`src/rtl/req_rsp_responder.sv`:
```
// Responder end of a single-outstanding valid/ready request/response link, backed by a word store.
// Define RESP_ERR_EN to flag out-of-range addresses with rsp_err instead of wrapping them modulo DEPTH.
module req_rsp_responder #(
    parameter int DW      = 32,
    parameter int AW      = 4,
    parameter int DEPTH   = 12,
    parameter int LATENCY = 2
) (
    input  logic          clk,
    input  logic          rst_n,
    input  logic          req_valid,
    output logic          req_ready,
    input  logic          req_write,
    input  logic [AW-1:0] req_addr,
    input  logic [DW-1:0] req_wdata,
    output logic          rsp_valid,
    input  logic          rsp_ready,
    output logic [DW-1:0] rsp_rdata,
    output logic          rsp_err,
    output logic          busy
);

    typedef enum logic [1:0] {
        ST_IDLE = 2'd0,
        ST_WAIT = 2'd1,
        ST_RESP = 2'd2
    } state_e;

    localparam int            IW       = (DEPTH > 1) ? $clog2(DEPTH) : 1;
    localparam logic [AW:0]   DEPTH_W  = (AW + 1)'(DEPTH);
    localparam logic [3:0]    CNT_LOAD = (LATENCY > 0) ? 4'(LATENCY - 1) : 4'd0;

    state_e        state_q, state_d;
    logic [3:0]    cnt_q, cnt_d;
    logic          write_q, write_d;
    logic [AW-1:0] addr_q, addr_d;
    logic [DW-1:0] wdata_q, wdata_d;
    logic          req_ready_q, req_ready_d;
    logic [DW-1:0] rdata_q, rdata_d;
`ifdef RESP_ERR_EN
    logic          err_q, err_d;
`endif

    logic [DW-1:0] store_q [DEPTH];
    logic          store_we;

    // Access fields come straight from the request when the store is touched on the accept edge.
    logic          acc_write;
    logic [AW-1:0] acc_addr;
    logic [DW-1:0] acc_wdata;
    logic [IW-1:0] acc_idx;
    logic          acc_oob;
    logic          access_en;

    always_comb begin
        acc_write = (state_q == ST_IDLE) ? req_write : write_q;
        acc_addr  = (state_q == ST_IDLE) ? req_addr  : addr_q;
        acc_wdata = (state_q == ST_IDLE) ? req_wdata : wdata_q;
`ifdef RESP_ERR_EN
        acc_oob   = ({1'b0, acc_addr} >= DEPTH_W);
        acc_idx   = IW'(acc_addr);
`else
        acc_oob   = 1'b0;
        acc_idx   = IW'({1'b0, acc_addr} % DEPTH_W);
`endif
    end

    // State register and datapath registers.
    // NOTE: sequential state uses non-blocking assignments so every flop samples pre-edge values.
    always_ff @(posedge clk or negedge rst_n) begin
        if (!rst_n) begin
            state_q     <= ST_IDLE;
            cnt_q       <= '0;
            write_q     <= 1'b0;
            addr_q      <= '0;
            wdata_q     <= '0;
            req_ready_q <= 1'b1;
            rdata_q     <= '0;
`ifdef RESP_ERR_EN
            err_q       <= 1'b0;
`endif
        end else begin
            state_q     <= state_d;
            cnt_q       <= cnt_d;
            write_q     <= write_d;
            addr_q      <= addr_d;
            wdata_q     <= wdata_d;
            req_ready_q <= req_ready_d;
            rdata_q     <= rdata_d;
`ifdef RESP_ERR_EN
            err_q       <= err_d;
`endif
        end
    end

    // Next-state and datapath logic.
    // NOTE: every signal gets a default first so no path leaves it unassigned (no latches).
    always_comb begin
        state_d  = state_q;
        cnt_d    = cnt_q;
        write_d  = write_q;
        addr_d   = addr_q;
        wdata_d  = wdata_q;
        rdata_d  = rdata_q;
`ifdef RESP_ERR_EN
        err_d    = err_q;
`endif
        store_we = 1'b0;

        unique case (state_q)
            ST_IDLE: begin
                if (req_valid && req_ready_q) begin
                    write_d = req_write;
                    addr_d  = req_addr;
                    wdata_d = req_wdata;
                    if (LATENCY == 0) begin
                        state_d = ST_RESP;
                    end else begin
                        cnt_d   = CNT_LOAD;
                        state_d = ST_WAIT;
                    end
                end
            end
            ST_WAIT: begin
                if (cnt_q == 4'd0) begin
                    state_d = ST_RESP;
                end else begin
                    cnt_d = cnt_q - 4'd1;
                end
            end
            ST_RESP: begin
                if (rsp_ready) begin
                    state_d = ST_IDLE;
                end
            end
            default: state_d = ST_IDLE;
        endcase

        // The store is touched exactly once per request, on the edge that enters RESP.
        access_en = (state_d == ST_RESP) && (state_q != ST_RESP);
        if (access_en) begin
            store_we = acc_write && !acc_oob;
            rdata_d  = (acc_write || acc_oob) ? '0 : store_q[acc_idx];
`ifdef RESP_ERR_EN
            err_d    = acc_oob;
`endif
        end

        req_ready_d = (state_d == ST_IDLE);
    end

    // NOTE: the store is reset because a reset must leave every word reading back as zero.
    always_ff @(posedge clk or negedge rst_n) begin
        if (!rst_n) begin
            for (int i = 0; i < DEPTH; i++) begin
                store_q[i] <= '0;
            end
        end else if (store_we) begin
            store_q[acc_idx] <= acc_wdata;
        end
    end

    // Output logic.
    always_comb begin
        req_ready = req_ready_q;
        rsp_valid = (state_q == ST_RESP);
        busy      = (state_q != ST_IDLE);
        rsp_rdata = rdata_q;
`ifdef RESP_ERR_EN
        rsp_err   = err_q;
`else
        rsp_err   = 1'b0;
`endif
    end

endmodule

```
`config.mk`:
```
export PLATFORM = ihp-sg13g2
export DESIGN_NAME = req_rsp_responder
export DESIGN_NICKNAME = d
export VERILOG_FILES = /design/src/rtl/req_rsp_responder.sv
export SDC_FILE = /design/constraint.sdc
export NUM_CORES = 1
export LEC_CHECK = 0
export BUFFER_PORTS_ARGS = -buffer_cell sg13g2_buf_2
export CAP_MARGIN = 10
export CORE_MARGIN = 20
export CORE_UTILIZATION = 60
export CTS_CLUSTER_SIZE = 4
export DETAILED_ROUTE_END_ITERATION = 8
export GPL_TIMING_DRIVEN = 1
export HOLD_SLACK_MARGIN = 0.15
export PLACE_DENSITY = 0.81
export SETUP_SLACK_MARGIN = 0.02
export SLEW_MARGIN = 20
export SYNTH_ARGS = -nofsm -noshare
export SYNTH_HDL_FRONTEND = slang
export SYNTH_SLANG_ARGS = --single-unit
export TNS_END_PERCENT = 1
```
`constraint.sdc`:
```
create_clock -name clk -period 3.1 [get_ports clk]
set_clock_uncertainty 0.2 [all_clocks]
set_input_delay 0.155 -clock clk [delete_from_list [all_inputs] [get_ports clk]]
set_output_delay 0.155 -clock clk [all_outputs]
set_load 0.02 [all_outputs]
```
==> results of run 1 <==
## power by group
part | total, mW | switching, mW | internal [mW]
clock network | 10.6 | 3.06 | 7.51
registers | 12.3 | 1.10 | 11.2
logic | 8.39 | 4.85 | 3.54
total | 31.3 | 9.00 | 22.3
## flip-flops by register name, indices dropped and copies added, names as in the netlist
name       cells
write_q        1
store_q      384
cnt_q          4
req_ready      1
wdata_q       32
addr_q         4
state_q        2
rsp_rdata     32
## area by class of cell
type | instances | area (um2) | area share
Tie cell | 1 | 7.26 | 0.000137
Inverter | 24 | 132 | 0.00250
Timing Repair Buffer | 905 | 11200 | 0.211
Clock buffer | 177 | 7310 | 0.138
Sequential cell | 460 | 22500 | 0.425
Multi-Input combinational cell | 1296 | 11900 | 0.224
## cells by family after synthesis
logic type / synth area share
XOR/XNOR: 0.000392
flip-flops: 0.608
multiplexers: 0.0206
AND/OR/NAND/NOR: 0.123
buffers and inverters: 0.0713
AO/OA/AOI/OAI: 0.176
other: 0.000196
## worst min-delay path, cell delays in order, from the launching register on
cell and delay (ns):
dfrbpq_1 0.19, nand2_1 0.05, o21ai_1 0.05
## repair_timing
item / 4_1_cts / 5_1_grt
hold buffers: 475 / 16
endpoints found under the hold margin: 489 / 16
setup buffers: 0 / 0
## layer usage
metal / vias to the layer above / part of all wire / track usage
Metal1: 9089 / - / -
Metal2: 11600 / 0.40 / 0.499
Metal3: 3664 / 0.36 / 0.255
Metal4: 234 / 0.22 / 0.0638
Metal5: - / 0.0098 / 0.00278
## cells in the final DEF (no fill, tap or decap), types with 2 or more instances in the layout
| cell type | instances |
|---|---|
| dfrbpq_1 | 460 |
| nand2_1 | 386 |
| nand4_1 | 19 |
| inv_1 | 23 |
| buf_2 | 87 |
| a22oi_1 | 192 |
| nor3_1 | 16 |
| nor4_1 | 14 |
| and2_1 | 35 |
| dlygate4sd3_1 | 491 |
| buf_1 | 327 |
| nand3_1 | 70 |
| o21ai_1 | 408 |
| mux2_1 | 42 |
| or2_1 | 3 |
| nand2b_2 | 2 |
| a21oi_1 | 73 |
| buf_8 | 33 |
| a21o_1 | 5 |
| buf_16 | 144 |
| nor2_1 | 18 |
| nor2b_1 | 7 |
## how the worst min path moves through the flow
stage | from | to | slack (ns) | depth (start not counted)
3_5_place_dp | store_q[301] | store_q[301] | 0.08 | 2
3_3_place_gp | store_q[252] | store_q[252] | 0.07 | 2
5_1_grt | store_q[211] | store_q[211] | 0.16 | 2
4_1_cts | rsp_rdata[11] | rsp_rdata[11] | 0.11 | 2
2_1_floorplan | rst_n | addr_q[0] | 0.05 | 0
6_report | store_q[373] | store_q[373] | 0.13 | 2
## through the flow
| step | util | power (mW) | hold slack [ns] | setup slack (ns) |
|---|---|---|---|---|
| finish | 0.870 | 31.3 | 0.127 | 0.0521 |
| CTS | 0.866 | 29.0 | 0.106 | 0.495 |
| global route | 0.870 | 31.7 | 0.156 | 0.0561 |
| detailed placement | 0.619 | 16.5 | 0.0768 | 0.623 |
| global placement | 0.619 | 16.3 | 0.0708 | 0.706 |
| floorplan | - | 14.9 | 0.0520 | 1.59 |
==> results.cfg, run 1 <==
[run_status]
outcome = finished, violations left
failed_checks = max-fanout violations

[place]
io_buffers = 75
dpl_cell_area_um2 = 37700
gp_congestion = 0.489
placedCellCount = 2195
place_hpwl_mm = 57.4

[synthesis]
ys_warn_count = 1
synth.most_common_cell = dfrbpq_1
syn_inst = 1979
yosys-top-cells-count = dfrbpq_1, o21ai_1, nand2_1
syn-cell-area_um2 = 37100
synth_top_cell_by_area = dfrbpq_1
synth_area_leaders = dfrbpq_1, o21ai_1, nand2_1, a22oi_1, buf_8
syn_nets = 2020
yosysTopAreaCellShare = 0.608
ys_ff_latch = 460
yosysSeqAreaShare = 0.608
avgSynthCellArea_um2 = 18.7
synth_cell_types = 30
synth_top_flop_cell = dfrbpq_1

[critical_path]
cp_common_cell = buf_1
critPathTopFamily = buffers and inverters
critical_path_class = reg -> reg
crit_cells = 10
r2r_start = state_q[0]
crit_chain = nor2_2 > inv_2 > buf_1 > mux2_1 > buf_1 > buf_1 > nand3_1 > buf_1 > buf_1 > o21ai_1
reg2reg_to = store_q[196]
cp-startpoint = state_q[0]
worstSetupEndpointType = register
critPathMaxStageDelay_ns = 0.51
cp_data_arrival_time_ns = 3.17
crit_buf_inv = 6
start_kind = register
required_ns = 3.22
timing.critical_path.to = store_q[196]
reg2reg_depth = 10
r2r_slack_ns = 0.05
worst_path_max_delay_cell = nand3_1
path_max_fanout = 8

[grt]
grt_max_degree = 17
grt_pass1_wl_mm = 187
grt_remaining_overflow = 0
antenna_found_initial = 0
grt_use_total = 0.197
grt_pass1_vias = 22400

[power]
p_per_area_nw_per_um2 = 589
irDropWorstVdd_mv = 12.2
p_leak_nw = 1200

[clock_network]
h-tree-depth = 5
cts_num_sinks = 460
cts_buffers = 164
insertion_delay_ns = 0.50
clk_path_buf_depth = 4
cts_tree = built
clkTransAtPathRegs_ns = 0.02
cts_resized = 0
root_buffer = buf_8

[floorplan]
start_util = 0.608
die_height_um = 289
core_um2 = 61000
fp-row-count = 65
ios = 77
dieArea_um2 = 83200
well_tap_count = 0
die_width_um = 289

[timing]
setup_violations = 0
post-route-min-period_ns = 3.05
max_slew_margin = 0.681
timing.final.crit_share = 0.983
final_max_slew_viol_count = 0
fanout_violations = 1
rsz0062_at_grt = no
finalHoldViolCount = 0
fmax_mhz = 328
worst_pin_slew_ns = 0.800
fin_tns_setup_ns = 0

[finish]
postLayoutCellArea_um2 = 53000
n_antenna_cell = 0
area_growth_pct = 43.1
fin_nets = 2893
fillers = 1335
layout-drive-gt1-share = 0.0943
instances_no_fill = 2863

[route]
wl_metal2_mm = 57.3
dr.pass1.iters = 5
drc = 0
wl_per_cell_um = 49.8
routed_via_density = 8.60
first_iter_violations = 3709
route.metal4.wl_mm = 32.0
routed_wl_mm = 142
ant_nets = 0
metal3_wirelength_mm = 51.7
num_vias = 24600

[job]
drv_cap = 0

[hold_path]
min_path_type = reg -> reg
No activity file was read; power rests on OpenSTA's default activity.
==> inputs of run 2 (changes only) <==
Settings changed: CORE_UTILIZATION 60 to 46, PLACE_DENSITY 0.81 to unset.
==> results.cfg, run 2 (synthesized netlist as in run 1, its figures left out) <==
[run_status]
outcome = finished, violations left
failed_checks = max-fanout violations

[clock_network]
postCtsSetupBuffers = 0
cts_buffers = 164
cts_num_sinks = 460
clk_path_buf_depth = 4
cts_resized = 0
clkTransAtPathRegs_ns = 0.02
cts_hold_buffers = 476
h-tree-depth = 5
cts_tree = built
root_buffer = buf_16
insertion_delay_ns = 0.38

[route]
drc = 0
num_vias = 20100
routed_wl_mm = 99.5
metal3_wirelength_mm = 41.9
wl_per_cell_um = 34.4
wl_metal2_mm = 50.1
first_iter_violations = 1588
routed_via_density = 6.96
ant_nets = 0
dr.pass1.iters = 5
route.metal4.wl_mm = 7.37

[hold_path]
min_path_type = reg -> reg

[floorplan]
die_height_um = 324
start_util = 0.467
well_tap_count = 0
ios = 77
die_width_um = 324
fp-row-count = 74
core_um2 = 79400
dieArea_um2 = 105000

[critical_path]
start_kind = register
reg2reg_to = store_q[252]
cp-startpoint = state_q[0]
r2r_slack_ns = 0.47
cp_data_arrival_time_ns = 2.66
required_ns = 3.13
path_max_fanout = 8
timing.critical_path.to = store_q[252]
reg2reg_depth = 9
worstSetupEndpointType = register
r2r_start = state_q[0]
critical_path_class = reg -> reg

[power]
pwr-share-comb = 0.246
p_switching_mw = 7.35
p_leak_nw = 2190
p_total_mw = 30.5
intPower_mw = 23.2
seq_power_share = 0.391
power_switching_share = 0.241
irDropWorstVdd_mv = 10.6
p_per_area_nw_per_um2 = 562
p_clk_frac = 0.363

[finish]
final_core_util = 0.684
area_growth_pct = 46.5
layout-drive-gt1-share = 0.0967
largest_register_ffs = 384
n_antenna_cell = 0
fillers = 3245
top_register = store_q
final_common_cell = dlygate4sd3_1
fin_nets = 2925
instances_no_fill = 2895
layout_common_cells = dlygate4sd3_1, dfrbpq_1, o21ai_1

[grt]
grt_pass1_vias = 19900
antenna_found_initial = 0
grt_max_degree = 17
grt_pass1_wl_mm = 149
grt_use_total = 0.121
grt_remaining_overflow = 0

[timing]
max_slew_margin = 0.761
finalHoldViolCount = 0
post-route-min-period_ns = 2.63
fmax_mhz = 380
rsz0062_at_grt = no
final_max_slew_viol_count = 0
timing.final.crit_share = 0.848
setup_violations = 0
fin_tns_setup_ns = 0
fin_ws_ns = 0.471
fanout_violations = 1
worst_pin_slew_ns = 0.599

[place]
placedCellCount = 2200
io_buffers = 75
place_hpwl_mm = 58.9
post-place-ws_ns = 0.575
gp_congestion = 0.476

[job]
drv_cap = 0
run 2: changes by cell type in the layout (fill, tap and decap cells not counted):
cell	previous run	this run
buf_1	327	322
buf_16	144	177
buf_2	87	93
buf_4	0	3
buf_8	33	1
dlygate4sd3_1	491	518
run 2: power by group through the flow:
stage	combinational (mW)	clock, mW	sequential [mW]
6_report	7.51	11.1	11.9
5_1_grt	8.07	11.3	12.1
4_1_cts	6.99	11.0	11.9
3_5_place_dp	4.53	0	12.0
3_3_place_gp	4.43	0	12.0
2_1_floorplan	3.01	0	11.9
run 2: how the worst min path moves through the flow:
stage	start	endpoint	slack (ns)	cells past startpoint
after detailed placement	store_q[303]	store_q[303]	0.08	2
final	store_q[72]	store_q[72]	0.10	2
after CTS	store_q[357]	store_q[357]	0.11	2
after global routing	store_q[72]	store_q[72]	0.12	2
after global placement	store_q[234]	store_q[234]	0.07	2
after floorplan	rst_n	addr_q[0]	0.05	0
run 2: metrics by stage:
step           cell area [um2]  hold WS, ns
2_1_floorplan            37100       0.0520
3_3_place_gp             37800       0.0710
3_5_place_dp             37800       0.0763
4_1_cts                  53600        0.106
5_1_grt                  54300        0.120
6_report                 54300        0.103
run 2: layout make-up:
cell class                      instances  area, um2  share of cell area
Tie cell                                1       7.26            0.000134
Inverter                               24        132             0.00244
Timing Repair Buffer                  937      11700               0.216
Sequential cell                       460      22500               0.415
Multi-Input combinational cell       1296      11900               0.219
Clock buffer                          177       8030               0.148
run 2: worst max-delay path, cell delays in order (launching register included):
cell and delay (ns):
dfrbpq_1 0.20, nor2_2 0.08, buf_1 0.18, buf_1 0.23, a21o_1 0.33, buf_1 0.23
nand3_1 0.51, buf_4 0.23, buf_1 0.16, o21ai_1 0.13
run 2: metal layers:
metal,share of wire,GRT usage,up-vias
Metal1,-,-,9196
Metal3,0.42,0.184,1092
Metal2,0.50,0.306,9841
Metal5,0.0012,0.000165,-
Metal4,0.074,0.00811,15
==> inputs of run 3 (changes only) <==
Clock period 3.1 ns to 2.55 ns, I/O delays scaled along.
==> results.cfg, run 3 (synthesized netlist as in run 1, its figures left out) <==
[run_status]
outcome = finished, violations left
failed_checks = max-fanout violations

[timing]
max_slew_margin = 0.796
worst_pin_slew_ns = 0.511
fmax_mhz = 421
timing.final.crit_share = 0.931
rsz0062_at_grt = no
finalHoldViolCount = 0
final_max_slew_viol_count = 0
fin_tns_setup_ns = 0
setup_violations = 0
post-route-min-period_ns = 2.37
fanout_violations = 1

[floorplan]
die_height_um = 324
dieArea_um2 = 105000
core_um2 = 79400
die_width_um = 324
ios = 77
fp-row-count = 74
start_util = 0.467
well_tap_count = 0

[finish]
multi_input_area_um2 = 11900
area_growth_pct = 46.7
final_common_cell = dlygate4sd3_1
layout-drive-gt1-share = 0.103
final_core_util = 0.685
top_register = store_q
fillers = 3208
postLayoutCellArea_um2 = 54400
layout_common_cells = dlygate4sd3_1, dfrbpq_1, o21ai_1
n_antenna_cell = 0
seq_area_um2 = 22500
fin_nets = 2942
largest_register_ffs = 384

[power]
p_leak_nw = 2200
irDropWorstVdd_mv = 18.9
power_switching_share = 0.244
p_clk_frac = 0.363
pwr-share-comb = 0.246
p_per_area_nw_per_um2 = 685
intPower_mw = 28.2
seq_power_share = 0.391
p_switching_mw = 9.10

[critical_path]
path_max_fanout = 8
cp_data_arrival_time_ns = 2.41
worstSetupEndpointType = register
required_ns = 2.59
start_kind = register
reg2reg_depth = 9
critical_path_class = reg -> reg

[grt]
grt_pass1_vias = 20100
antenna_found_initial = 0
grt_remaining_overflow = 0
grt_use_total = 0.124
grt_pass1_wl_mm = 152
grt_max_degree = 17

[place]
io_buffers = 75
dpl_cell_area_um2 = 38000
gp_congestion = 0.478
place_hpwl_mm = 59.7

[route]
ant_nets = 0
drc = 0
routed_via_density = 7.03
wl_per_cell_um = 34.9
first_iter_violations = 1503
dr.pass1.iters = 5
routed_wl_mm = 102
num_vias = 20500

[clock_network]
cts_num_sinks = 460
root_buffer = buf_16
insertion_delay_ns = 0.38
clkTransAtPathRegs_ns = 0.02
clk_path_buf_depth = 4
cts_buffers = 164
h-tree-depth = 5
cts_tree = built

[hold_path]
min_path_type = reg -> reg
whs_path_depth = 2

[job]
drv_cap = 0
[run 3: changes by cell type in the layout (fill, tap and decap cells not counted)]
cell	delta
dlygate4sd3_1	-6
buf_2	+18
buf_8	-1
buf_1	+4
buf_4	+2
[run 3: final timing paths]
path / startpoint / end / slack, ns
min in group asynchronous: rst_n / store_q[199] / 0.44
setup reg to reg: state_q[1] / store_q[307] / 0.18
hold / removal: rsp_rdata[29] / rsp_rdata[29] / 0.11
hold reg to reg: rsp_rdata[29] / rsp_rdata[29] / 0.11
setup / recovery: state_q[1] / store_q[307] / 0.18
max in group asynchronous: rst_n / store_q[23] / 1.07
[run 3: power by group through the flow]
stage	registers [mW]	logic, mW	clock network (mW)
floorplan	14.4	3.66	0
global placement	14.6	5.44	0
detailed placement	14.7	5.54	0
CTS	14.5	8.53	13.4
global route	14.7	9.82	13.8
finish	14.6	9.17	13.5
[run 3: layout make-up]
type	count	area share
Sequential cell	460	0.414
Multi-Input combinational cell	1296	0.218
Timing Repair Buffer	954	0.217
Clock buffer	177	0.148
Inverter	24	0.00244
Tie cell	1	0.000133
[run 3: per-stage QoR]
stage / instances / setup slack, ns / power, mW / hold slack (ns)
6_report: 2912 / 0.176 / 37.3 / 0.114
3_3_place_gp: 2219 / 0.297 / 20.0 / 0.0710
4_1_cts: 2876 / 0.232 / 36.4 / 0.107
3_5_place_dp: 2219 / 0.256 / 20.2 / 0.0765
2_1_floorplan: 1979 / 1.04 / 18.1 / 0.0245
5_1_grt: 2912 / 0.103 / 38.4 / 0.151
[run 3: worst max-delay path: stages (launching register included)]
cell	delay, ns
dfrbpq_1	0.19
nand2b_2	0.17
nor4_2	0.20
and2_1	0.26
buf_1	0.17
nand3_1	0.36
buf_2	0.26
buf_1	0.21
nand2_1	0.11
o21ai_1	0.10
[run 3: repair_timing]
action | in CTS | in global routing
setup endpoints to repair | 0 | 1
hold endpoints to repair | 472 | 32
setup buffers | 0 | 4
hold buffers | 480 | 32
gates resized for setup | 0 | 0
[run 3: per-layer routing]
layer	vias to the layer above	track usage	wire length (um)
Metal5	-	0	201
Metal4	31	0.00921	8330
Metal3	1205	0.185	42400
Metal2	9998	0.314	50700
Metal1	9226	-	-
